<file path="src/rtl/fir_channel_scheduler.sv">
// Round-robin scheduler that time-shares one FIR MAC engine between CH sample channels.
// It holds one pending sample per channel and routes each engine result back to its channel.
`timescale 1ns/1ps

module fir_channel_scheduler #(
    parameter int DW      = 16,
    parameter int CH      = 2,
    parameter int TIMEOUT = 1024
) (
    input  logic                                clk_i,
    input  logic                                srst_i,
    input  logic [CH-1:0]                       sample_valid_i,
    input  logic [CH*DW-1:0]                    data_i,
    output logic                                eng_start_o,
    output logic [DW-1:0]                       eng_data_o,
    output logic [((CH > 1) ? $clog2(CH) : 1)-1:0] eng_ch_o,
    input  logic                                eng_done_i,
    input  logic [DW-1:0]                       eng_data_i,
    output logic [CH*DW-1:0]                    data_o,
    output logic [CH-1:0]                       data_valid_o,
    output logic [CH-1:0]                       overrun_o,
    output logic                                timeout_o
);

    localparam int CHW  = (CH > 1) ? $clog2(CH) : 1;
    localparam int CNTW = $clog2(TIMEOUT + 1);

    localparam logic [1:0] ST_IDLE  = 2'd0;
    localparam logic [1:0] ST_ISSUE = 2'd1;
    localparam logic [1:0] ST_BUSY  = 2'd2;

    logic [1:0]              state_q, state_d;
    logic [CH-1:0]           pend_q, pend_d;
    logic [CH-1:0][DW-1:0]   pend_data_q, pend_data_d;
    logic [CHW-1:0]          rr_ptr_q, rr_ptr_d;
    logic [CHW-1:0]          eng_ch_q, eng_ch_d;
    logic [DW-1:0]           eng_data_q, eng_data_d;
    logic                    eng_start_q, eng_start_d;
    logic [CNTW-1:0]         cnt_q, cnt_d;
    logic [CH-1:0][DW-1:0]   data_q, data_d;
    logic [CH-1:0]           data_valid_q, data_valid_d;
    logic [CH-1:0]           overrun_q, overrun_d;
    logic                    timeout_q, timeout_d;

    logic [CH-1:0][DW-1:0]   data_in;
    logic                    grant_found;
    logic [CHW-1:0]          grant_idx;
    logic                    grant_now;
    int                      scan_idx;
    logic [CHW-1:0]          scan_sel;

    assign data_in = data_i;

    // Scan rr_ptr+1, rr_ptr+2, ... (mod CH) and take the first pending channel.
    always_comb begin
        grant_found = 1'b0;
        grant_idx   = '0;
        scan_idx    = 0;
        scan_sel    = '0;
        for (int i = 1; i <= CH; i++) begin
            scan_idx = int'(rr_ptr_q) + i;
            if (scan_idx >= CH) scan_idx = scan_idx - CH;
            scan_sel = CHW'(scan_idx);
            if (!grant_found && pend_q[scan_sel]) begin
                grant_found = 1'b1;
                grant_idx   = scan_sel;
            end
        end
    end

    assign grant_now = (state_q == ST_IDLE) && grant_found;

    // NOTE: every *_d gets a default first so the combinational block cannot infer a latch.
    always_comb begin
        state_d      = state_q;
        pend_d       = pend_q;
        pend_data_d  = pend_data_q;
        rr_ptr_d     = rr_ptr_q;
        eng_ch_d     = eng_ch_q;
        eng_data_d   = eng_data_q;
        eng_start_d  = 1'b0;
        cnt_d        = cnt_q;
        data_d       = data_q;
        data_valid_d = '0;
        overrun_d    = '0;
        timeout_d    = 1'b0;

        // Clear before set so a strobe on the channel being granted keeps it pending.
        for (int k = 0; k < CH; k++) begin
            if (grant_now && (grant_idx == CHW'(k))) pend_d[k] = 1'b0;
            if (sample_valid_i[k]) begin
                pend_d[k]      = 1'b1;
                pend_data_d[k] = data_in[k];
                if (pend_q[k] && !(grant_now && (grant_idx == CHW'(k))))
                    overrun_d[k] = 1'b1;
            end
        end

        case (state_q)
            ST_IDLE: begin
                if (grant_found) begin
                    eng_ch_d    = grant_idx;
                    eng_data_d  = pend_data_q[grant_idx];
                    rr_ptr_d    = grant_idx;
                    eng_start_d = 1'b1;
                    state_d     = ST_ISSUE;
                end
            end
            ST_ISSUE: begin
                cnt_d   = '0;
                state_d = ST_BUSY;
            end
            ST_BUSY: begin
                if (eng_done_i) begin
                    data_d[eng_ch_q]       = eng_data_i;
                    data_valid_d[eng_ch_q] = 1'b1;
                    state_d                = ST_IDLE;
                end else if (cnt_q == CNTW'(TIMEOUT - 1)) begin
                    timeout_d = 1'b1;
                    state_d   = ST_IDLE;
                end else begin
                    cnt_d = cnt_q + 1'b1;
                end
            end
            default: state_d = ST_IDLE;
        endcase
    end

    always_ff @(posedge clk_i) begin
        if (srst_i) begin
            state_q      <= ST_IDLE;
            pend_q       <= '0;
            rr_ptr_q     <= CHW'(CH - 1);
            eng_ch_q     <= '0;
            eng_data_q   <= '0;
            eng_start_q  <= 1'b0;
            cnt_q        <= '0;
            data_q       <= '0;
            data_valid_q <= '0;
            overrun_q    <= '0;
            timeout_q    <= 1'b0;
        end else begin
            state_q      <= state_d;
            pend_q       <= pend_d;
            rr_ptr_q     <= rr_ptr_d;
            eng_ch_q     <= eng_ch_d;
            eng_data_q   <= eng_data_d;
            eng_start_q  <= eng_start_d;
            cnt_q        <= cnt_d;
            data_q       <= data_d;
            data_valid_q <= data_valid_d;
            overrun_q    <= overrun_d;
            timeout_q    <= timeout_d;
        end
    end

    // NOTE: sample storage is left unreset; it is only ever read while its pend bit is set.
    always_ff @(posedge clk_i) begin
        pend_data_q <= pend_data_d;
    end

    assign eng_start_o  = eng_start_q;
    assign eng_data_o   = eng_data_q;
    assign eng_ch_o     = eng_ch_q;
    assign data_o       = data_q;
    assign data_valid_o = data_valid_q;
    assign overrun_o    = overrun_q;
    assign timeout_o    = timeout_q;

endmodule

</file>
<file path="config.mk">
export PLATFORM = ihp-sg13g2
export DESIGN_NAME = fir_channel_scheduler
export DESIGN_NICKNAME = d
export VERILOG_FILES = /design/src/rtl/fir_channel_scheduler.sv
export SDC_FILE = /design/constraint.sdc
export NUM_CORES = 1
export LEC_CHECK = 0
export BUFFER_PORTS_ARGS = -buffer_cell sg13g2_buf_2
export CAP_MARGIN = 25
export CELL_PAD_IN_SITES_DETAIL_PLACEMENT = 0
export CELL_PAD_IN_SITES_GLOBAL_PLACEMENT = 1
export CORE_UTILIZATION = 47
export DETAILED_ROUTE_END_ITERATION = 6
export PLACE_DENSITY_LB_ADDON = 0.15
export SYNTH_ARGS = -nofsm -noshare
export SYNTH_HDL_FRONTEND = slang
export SYNTH_SLANG_ARGS = --single-unit
</file>
<file path="constraint.sdc">
create_clock -name clk_i -period 2.9 [get_ports clk_i]
set_clock_uncertainty 0.05 [all_clocks]
set_input_delay 0.145 -clock clk_i [delete_from_list [all_inputs] [get_ports clk_i]]
set_output_delay 0.145 -clock clk_i [all_outputs]
set_load 0.01 [all_outputs]
</file>
# --- Yosys cells after proc, flatten, opt, wreduce, memory -nomap -nowiden ---
# Cells that the tools add are included.
# W data, S select, Z words.
totals:
  register_bits: 103
  latch_bits: 0
  ramBits: 0
  mem_bits_ro: 0
  inputBits: 53
  wordCells: 96
  n_memories: 0
classes:
  add_sub_neg: 5
  mul: 0
  div: 0
  order_cmp: 7
  eq_ne: 7
  shifts: 0
  mux: 32
  n_bitwise: 6
  reduce_logical: 23
op_table:
  columns: ["op", "n"]
  rows:
  - ["$mux W16", 3]
  - ["$bwmux W32", 1]
  - ["$mux W11", 2]
  - ["$pmux W11 S2", 1]
  - ["$mux W1", 19]
  - ["$demux W16 S1", 1]
  - ["$add A11 B1 Y11 const B", 1]
  - ["$eq A11 B10 Y1 const B", 1]
  - ["$lt A1 B2 Y1 const B", 4]
  - ["$logic_and A1 B1 Y1", 7]
  - ["$mux W2", 3]
  - ["$ne A2 B2 Y1 const B", 3]
  - ["$not A1 Y1", 6]
  - ["$pmux W2 S3", 1]
  - ["$reduce_and A2 Y1", 3]
  - ["$reduce_bool A2 Y1", 3]
  - ["$reduce_or A2 Y1", 3]
  - ["$reduce_or A3 Y1", 2]
  - ["$add A1 B2 Y3 const B", 1]
  - ["$ge A3 B2 Y1 const B", 1]
  - ["$logic_not A1 Y1", 3]
  - ["$ne A3 B3 Y1 const B", 1]
  - ["$reduce_and A3 Y1", 1]
  - ["$add A1 B1 Y2 const B", 1]
  - ["other kinds (7)", 8]

# --- Depth between registers and ports, before layout ---
# Gate-level depths: netlist of run 1.
depth:
  depth_word: 14
  mapped_depth: 7
  ltp_nobuf: 4

# --- Worst setup path after synthesis of run 1 ---
# No wires, ideal clock.
synth_path:
  kind: "reg2reg"
  startpoint: "register cnt_q[1]"
  endpoint: "register cnt_q[2]"
  setup_ps: 138
  arrival_ps: 909
  required_time_ps: 2712
  setup_slack_ps: 1803
  stages_incl_launch_ff: 6
  path_buffers: 1
  synth_period_minus_slack_ps: 1097
  cell_sequence: "dfrbpq_1 and4_1 buf_8 nand4_1 a21o_2 a221oi_1"
synth_between:
  elab_chain_cells: 4
  elab_cells_between_ends: 7
  cone_classes: "add/sub (1); eq/ne (2); mux (3); reduce/logical (1)"
synth_lines:
  columns: ["element", "line_no", "rtl"]
  rows:
  - ["start: declaration", "39", "logic [CNTW-1:0] cnt_q, cnt_d;"]
  - ["start signal: assignment", "149", "cnt_q <= cnt_d;"]
  - ["$add A11 B1 Y11", "122", "cnt_d = cnt_q + 1'b1;"]
  - ["$mux W11", "118", "end else if (cnt_q == CNTW'(TIMEOUT - 1)) begin"]
  - ["$mux W11", "114", "if (eng_done_i) begin"]
  - ["$pmux W11 S2", "99", "case (state_q)"]
# Several ways; a longest one is shown, not always the timed one. The select of a mux whose other input is x is not followed.
# A chain may end at the register's enable or synchronous reset.

# --- Worst setup path after layout of run 1 ---
layout_path:
  startpoint: "register state_q[1]"
  endpoint: "register cnt_q[8]"
layout_between:
  elab_chain_cells: 3
  elab_cells_between_ends: 7
  cone_classes: "eq/ne (4); mux (1); reduce/logical (2)"
layout_lines:
  columns: ["element", "line_no", "rtl"]
  rows:
  - ["start: declaration", "32", "logic [1:0] state_q, state_d;"]
  - ["start signal: assignment", "143", "state_q <= state_d;"]
  - ["$eq A2 B2 Y1 or $eq A2 B1 Y1 (tied branches)", "99", null]
  - ["$ne A2 B2 Y1 (no source line) or $reduce_bool A2 Y1 (tied branches)", null, null]
  - ["$reduce_and A3 Y1 (no source line)", null, null]
# Several ways; a longest one is shown, not always the timed one.

==> reports/qor.yml, run 1 <==
first_iter_violations: 145
postRouteAntennaNets: 0
period_minus_slack_ps: 1330
slowest_stage: "nand4_1"
yosysWarnings: 1
clockRootBuffer: "buf_4"
path_max_fanout: 7
tightest_slew_ps: 284
nWellTaps: 0
synth_cell_type_count: 30
cts.htree.levels: 4
overflow: 0
maxCapViolations: 0
hold_viol: 0
dr.pass1.iters: 4
grt_pass1_wl_um: 24500
routed_wl_um: 15300
max_stage_delay_ps: 250
syn_area_mm2: 0.00807
ir_drop_uv: 6680
end_kind: "flip-flop"
total_power_mw: 3.04
netlist_top_cells_area: "dfrbpq_1 (62%), nand2_1 (8.2%), mux2_1 (7.2%)"
setup_tns_ps: 0
final_nets: 752
max_freq_mhz: 753
synth_compound_area_frac: 0.0968
synthXorXnorAreaFrac: 0
grt_pass1_vias: 3781
dp_hpwl_um: 11600
p_per_area_mw_per_mm2: 275
yosysTopAreaCell: "dfrbpq_1"
cellLeakagePower_nw: 427
num_vias: 3606
path_delay_family: "simple AND/OR/NAND/NOR gates"
gp_congestion: 0.527
synth.top_cell.area_share: 0.625
min_path_type: "primary input to flip-flop"
clock_path_buffers: 2
n_antenna_cell: 0
ios: 108
drc: 0
synth_comb_area_leader: "simple AND/OR/NAND/NOR gates"
cts_tree: "built"
synth_mux_area_frac: 0.0744
die_area_mm2: 0.0276
critPathRequiredTime_ps: 3070
grt_max_degree: 17
crit_type: "flip-flop to flip-flop"
synth-seq-cells: 103
rows: 34
post-route-period-util: 0.458
synth_cells: 416
viasPerCell: 5.11
metal3_length_um: 6780
synth-simple-area-share: 0.170
clock_latency_ps: 330
antenna_found_initial: 0
rrSetupSlack_ps: 1570
post_drt_wl_per_cell_um: 21.6
die_w_um: 166
setup_viol: 0
wl_metal2_um: 8310
worst_setup_path_start_kind: "flip-flop"
violations: "max-fanout violations"
dr_wl_metal4_um: 181
crit_chain: "nor2b_1, buf_1, nand4_1, or4_1, a21o_1"
cp_num_buf_inv: 1
die_h_um: 166
seq_area_frac_synth: 0.625
rsz0062_at_grt: "no"
io_buffer_count: 107
grt_usage: 0.0769
clk_pin_slew_ps: 40
layout-drive-gt1-share: 0.183
crit_arrival_ps: 1500
dp_slack_ps: 1600
clock_sinks: 103
status: "finished with violations"
core_mm2: 0.0168
slew_headroom: 0.887
start_util: 0.481
syn_to_final_growth_pct: 36.9
syn_avg_cell_area_um2: 19.4
setup_slack_ps: 1570
numCtsBuffers: 17
maxSlewViolCount: 0
drv_fanout: 1
==> kinds of logic (layout without fill, tap and decap cells) <==
group,count (synthesis),count (layout)
and+or+nand+nor,163,163
DFF,103,103
AOI/OAI and AO/OA,82,82
buffers and inverters,34,222
muxes,33,33
other,1,103
==> worst paths after layout <==
check	cells after the start	start	endpoint
min	3	srst_i	overrun_o[0]
min reg2reg	2	cnt_q[10]	cnt_q[10]
max	5	state_q[1]	cnt_q[8]
max reg2reg	5	state_q[1]	cnt_q[8]
==> worst register-to-register path, delay by kind of cell (launching register included) <==
kind | cells | stage delay, ps
flip-flops | 1 | 220
buffers and inverters | 1 | 190
AO/OA/AOI/OAI | 1 | 110
AND/OR/NAND/NOR | 3 | 660
==> area by class of cell <==
cell class                 count  area (um^2)
fill                         817         5720
sequential                   103         5050
inverter                       8         43.5
clock buffer                  17          392
multi-input combinational    278         2760
timing repair buffer         188         2020
clock inverter                 9         49.0
tie                          103          748
==> state kept, by name, summed over array words and instances, names as in the netlist <==
register / cells
cnt_q: 11
data_o: 32
data_valid_o: 2
eng_ch_o: 1
eng_data_o: 16
eng_start_o: 1
overrun_o: 2
pend_data_q: 32
pend_q: 2
rr_ptr_q: 1
state_q: 2
timeout_o: 1
==> report_power, final <==
part	internal (mW)	switching [mW]	total, mW
clock network	0.425	0.332	0.757
registers	2.01	0.0304	2.04
logic	0.131	0.117	0.249
total	2.56	0.479	3.04
==> stage by stage <==
stage / cells / instance area, um^2 / utilization / hold slack [ps]
2_1_floorplan: 518 / 8810 / - / 194
3_3_place_gp: 629 / 9780 / 0.583 / 222
3_5_place_dp: 629 / 9780 / 0.583 / 221
4_1_cts: 706 / 11100 / 0.659 / 17.9
5_1_grt: 706 / 11100 / 0.659 / 15.8
6_report: 706 / 11100 / 0.659 / 20.7
==> metal layers <==
layer	up-vias	GRT usage	share of wire
Metal5	-	0	0
Metal4	0	0.000821	0.012
Metal3	39	0.119	0.44
Metal2	1593	0.197	0.54
Metal1	1974	-	-
==> timing repair <==
item / CTS / global route
setup buffers: 0 / 0
gates resized for setup: 0 / 0
hold buffers: 51 / 0
endpoints found under the hold margin: 64 / 0
endpoints found under the setup margin: 0 / 0
==> cell usage after synthesis <==
master	n
tiehi	1
nor3_2	1
a21o_1	1
a221oi_1	1
nand2_1	91
inv_1	8
nor2_1	16
buf_2	9
dfrbpq_1	103
nor3_1	10
nand3b_1	3
and2_1	7
nand3_1	8
mux2_1	32
buf_8	1
nor2b_1	6
a21o_2	1
nand2b_1	3
o21ai_1	11
and4_2	1
a22oi_1	13
nor4_1	2
mux2_2	1
buf_1	16
nand4_1	2
and3_1	7
or4_1	2
and4_1	3
a21oi_1	55
nor2b_2	1
==> cell usage in the layout, fill, tap and decap left out <==
cell type,instances
or4_1,2
o21ai_1,11
nor2_1,16
buf_4,1
dfrbpq_1,103
buf_1,30
and2_1,7
nand3b_1,3
and3_1,7
mux2_1,32
buf_8,16
nand3_1,8
a21o_1,1
nand4_1,2
a21o_2,1
nor3_1,10
nand2_1,91
mux2_2,1
a21oi_1,55
and4_2,1
a221oi_1,1
nor2b_1,6
and4_1,3
nor2b_2,1
nor3_2,1
tiehi,103
dlygate4sd3_1,51
nand2b_1,3
a22oi_1,13
inv_1,17
buf_2,107
nor4_1,2
No activity file was read; power rests on OpenSTA's default activity.
==> run 2, diff against run 1 <==
CORE_UTILIZATION = 39   (was 47)
clock period = 1.1 ns   (was 2.9 ns; I/O delays follow)
==> run 2 against run 1 <==
The run still ends with max-fanout violations unresolved. Critical path depth is 1 higher. Die area rose by 16%. Final cell count grew 7.5%. Worst hold slack better by 3.3 ps. Combinational power rose to 3.0 times the previous value. Fmax is 23% higher. Power rose to 3.1 times the previous value. Cell area grew 9.1%. Via count up 4.0%. Critical path type unchanged. Largest power group unchanged.
==> reports/qor.yml, run 2 (synthesized netlist as in run 1, its figures left out) <==
grt_pass1_wl_um: 26000
total_power_mw: 9.43
io_buffer_count: 107
crit_type: "flip-flop to flip-flop"
clock_latency_ps: 300
drc: 0
dp_slack_ps: -54.9
p_int_mw: 7.93
die_w_um: 179
dp.cells: 669
clock_path_buffers: 2
antenna_found_initial: 0
clock_sinks: 103
final_area_mm2: 0.0121
grt_pass1_vias: 3947
num_vias: 3752
cellLeakagePower_nw: 588
path_delay_family: "simple AND/OR/NAND/NOR gates"
pwr-share-comb: 0.080
clockRootBuffer: "buf_8"
post-route-period-util: 0.983
rows: 37
max_stage_delay_ps: 190
syn_to_final_growth_pct: 49.3
n_antenna_cell: 0
cp_num_buf_inv: 2
max_freq_mhz: 925
period_minus_slack_ps: 1080
setup_viol: 0
maxSlewViolCount: 0
core_mm2: 0.0201
worst_setup_path_start_kind: "flip-flop"
n_fill_cell: 1041
grt_max_degree: 17
post_drt_wl_per_cell_um: 22.1
rsz0062_at_grt: "yes"
nWellTaps: 0
grt_usage: 0.0727
overflow: 0
hold_viol: 0
die_h_um: 179
p_clk_frac: 0.348
first_iter_violations: 90
ir_drop_uv: 30600
setup_slack_ps: 18.4
dr.pass1.iters: 4
crit_arrival_ps: 1210
path_max_fanout: 4
routed_wl_um: 16800
maxCapViolations: 0
p_sw_frac: 0.159
postLayoutCoreUtil: 0.601
gp_congestion: 0.515
ios: 108
crit_chain: "nor2b_2, buf_1, nand4_1, buf_2, or4_1, a21o_1"
clk_pin_slew_ps: 30
slowest_stage: "or4_1"
critPathRequiredTime_ps: 1230
postRouteAntennaNets: 0
final_nets: 805
start_util: 0.402
drv_fanout: 1
violations: "max-fanout violations"
cts.htree.levels: 4
p_seq_frac: 0.572
layout-drive-gt1-share: 0.219
setup_tns_ps: 0
slew_headroom: 0.916
layout_commonest_cell: "buf_2"
die_area_mm2: 0.0320
viasPerCell: 4.94
end_kind: "flip-flop"
numCtsBuffers: 17
p_sw_mw: 1.49
whs_ps: 24.0
min_path_type: "primary input to flip-flop"
status: "finished with violations"
p_per_area_mw_per_mm2: 782
dp_hpwl_um: 12800
fin_cells: 759
tightest_slew_ps: 210
layout_common_cells: "buf_2 (119), tiehi (103), dfrbpq_1 (100)"
detailed_place.area_mm2: 0.0102
cts_tree: "built"
## run 2: cell count changes in the layout (fill, tap and decap cells not counted), sizes merged
cell / change
dlygate4sd3: +6
buf: +47
## run 2: path summary, 6_finish.rpt
| path | from | slack (ps) | end | cells after the start |
|---|---|---|---|---|
| max | state_q[1] | 20 | cnt_q[8] | 6 |
| min | eng_done_i | 20 | cnt_q[3] | 4 |
| max reg2reg | state_q[1] | 20 | cnt_q[8] | 6 |
| min reg2reg | cnt_q[10] | 240 | cnt_q[10] | 2 |
## run 2: layout make-up
cell class | instances | area [um^2] | area share
Sequential cell | 103 | 5050 | 0.419
Multi-Input combinational cell | 278 | 2790 | 0.231
Timing Repair Buffer | 241 | 2630 | 0.218
Clock buffer | 17 | 749 | 0.0621
Tie cell | 103 | 748 | 0.0620
Clock inverter | 9 | 49.0 | 0.00406
Inverter | 8 | 43.5 | 0.00361
## run 2: power by group through the flow
stage               combinational (mW)  clock, mW  sequential [mW]
floorplan                        0.309          0             5.42
global placement                 0.585          0             5.44
detailed placement               0.596          0             5.44
CTS                              0.737       3.36             5.39
global route                     0.832       3.51             5.41
finish                           0.755       3.28             5.39
## run 2: worst register-to-register path: stages (launching register included)
cell      delay [ps]
dfrbpq_1         180
nor2b_2          140
buf_1             90
nand4_1          110
buf_2            120
or4_1            190
a21o_1           110
## run 2: per-layer routing
metal   vias to the layer above  wire, um  part of all wire  global-route usage
Metal5                        -         0                 0                   0
Metal4                        0       280             0.017            0.000985
Metal3                       60      7020              0.42               0.113
Metal2                     1599      9490              0.57               0.184
Metal1                     2093         -                 -                   -
## run 2: repair_timing
action | in CTS | in global routing
endpoints found under the hold margin | 65 | 0
pin swaps | 0 | 5
endpoints found under the setup margin | 25 | 57
setup buffers | 0 | 7
hold buffers | 57 | 0
resized for setup | 3 | 21
==> run 3, diff against run 2 <==
RECOVER_POWER = 50   (was not set)
==> run 3 against run 2 <==
The flow still finishes with violations (max-fanout violations). Wire length decreased by 0.45%. Combinational power down 2.8%. Register-to-register slack about the same. Sequential share of layout area up 0.41 points. Clock power about the same. Sequential cell count stayed put. Die area did not move. First-iteration DRC count increased by 12%. Non-clock buffer count unchanged. Critical path type unchanged.
==> reports/qor.yml, run 3 (synthesized netlist as in run 1, its figures left out) <==
p_clk_frac: 0.349
setup_viol: 0
drv_fanout: 1
fin_cells: 759
die_area_mm2: 0.0320
n_fill_cell: 1067
gp_congestion: 0.515
antenna_found_initial: 0
grt_pass1_vias: 3947
period_minus_slack_ps: 1080
crit_arrival_ps: 1210
setup_slack_ps: 20.8
dp.cells: 669
post_drt_wl_per_cell_um: 22.0
start_util: 0.402
cts_tree: "built"
ir_drop_uv: 30700
p_sw_mw: 1.49
first_iter_violations: 101
max_stage_delay_ps: 190
p_int_mw: 7.91
clock_sinks: 103
detailed_place.area_mm2: 0.0102
dp_slack_ps: -54.9
rows: 37
crit_type: "flip-flop to flip-flop"
hold_viol: 0
syn_to_final_growth_pct: 47.9
p_per_area_mw_per_mm2: 787
dr_wl_metal4_um: 290
wl_metal2_um: 9450
final_area_mm2: 0.0119
numCtsBuffers: 17
tightest_slew_ps: 202
slew_headroom: 0.919
metal3_length_um: 6970
post-route-period-util: 0.981
grt_max_degree: 17
maxSlewViolCount: 0
cp_num_buf_inv: 2
p_sw_frac: 0.159
viasPerCell: 4.92
clk_pin_slew_ps: 30
maxCapViolations: 0
max_freq_mhz: 927
ios: 108
crit_chain: "nor2b_2, buf_1, nand4_1, buf_2, or4_1, a21o_1"
grt_usage: 0.0727
clockRootBuffer: "buf_8"
layout_commonest_cell: "buf_1"
path_delay_family: "simple AND/OR/NAND/NOR gates"
worst_setup_path_start_kind: "flip-flop"
layout-drive-gt1-share: 0.144
min_path_type: "primary input to flip-flop"
dp_hpwl_um: 12800
rrSetupSlack_ps: 20
setup_tns_ps: 0
final_nets: 805
end_kind: "flip-flop"
layout_common_cells: "buf_1 (109), tiehi (103), dfrbpq_1 (100)"
nWellTaps: 0
grt_pass1_wl_um: 26000
violations: "max-fanout violations"
rsz0062_at_grt: "yes"
die_w_um: 179
path_max_fanout: 4
slowest_stage: "or4_1"
cellLeakagePower_nw: 586
critPathRequiredTime_ps: 1230
io_buffer_count: 107
n_antenna_cell: 0
dr.pass1.iters: 4
status: "finished with violations"
clock_path_buffers: 2
core_mm2: 0.0201
overflow: 0
postRouteAntennaNets: 0
p_seq_frac: 0.573
cts.htree.levels: 4
pwr-share-comb: 0.078
total_power_mw: 9.40
routed_wl_um: 16700
drc: 0
clock_latency_ps: 300
die_h_um: 179
num_vias: 3734
[run 3: changes by cell type in the layout (fill, tap and decap cells not counted)]
cell	delta
buf_1	+57
buf_8	-1
buf_2	-56
[run 3: worst reg2reg max path, stage delays in order, from the launching register on]
cell and delay (ps):
dfrbpq_1 180, nor2b_2 140, buf_1 90, nand4_1 110
buf_2 120, or4_1 190, a21o_1 110
[run 3: power by group through the flow]
| stage | clock, mW | combinational (mW) | sequential, mW |
|---|---|---|---|
| floorplan | 0 | 0.309 | 5.42 |
| global placement | 0 | 0.585 | 5.44 |
| detailed placement | 0 | 0.596 | 5.44 |
| CTS | 3.36 | 0.737 | 5.39 |
| global route | 3.51 | 0.811 | 5.41 |
| finish | 3.28 | 0.734 | 5.39 |
[run 3: what timing repair did]
action | 4_1_cts | 5_1_grt
hold buffers | 57 | 0
endpoints found under the hold margin | 65 | 0
setup buffers | 0 | 7
gates resized for setup | 3 | 21
endpoints found under the setup margin | 25 | 57
pin swaps | 0 | 5
[run 3: metal layers]
metal	vias to the layer above	GRT usage	part of all wire
Metal1	2089	-	-
Metal2	1589	0.184	0.57
Metal3	56	0.113	0.42
Metal4	0	0.000985	0.017
Metal5	-	0	0
[run 3: path summary, 6_finish.rpt]
path          endpoint  cells after the start        from
min           cnt_q[3]                      4  eng_done_i
min reg2reg  cnt_q[10]                      2   cnt_q[10]
max           cnt_q[8]                      6  state_q[1]
max reg2reg   cnt_q[8]                      6  state_q[1]
[run 3: cell type report]
cell class	instances	area, um^2	area share
tie	103	748	0.0626
clock inverter	9	49.0	0.00410
inverter	8	43.5	0.00365
clock buffer	17	749	0.0628
timing repair buffer	241	2510	0.210
multi-input combinational	278	2790	0.233
sequential	103	5050	0.423
[run 3: through the flow]
stage          hold slack (ps)  utilization
2_1_floorplan              104            -
3_3_place_gp               181        0.507
3_5_place_dp               185        0.507
4_1_cts                   3.53        0.594
5_1_grt                   50.4        0.595
6_report                  24.0        0.595
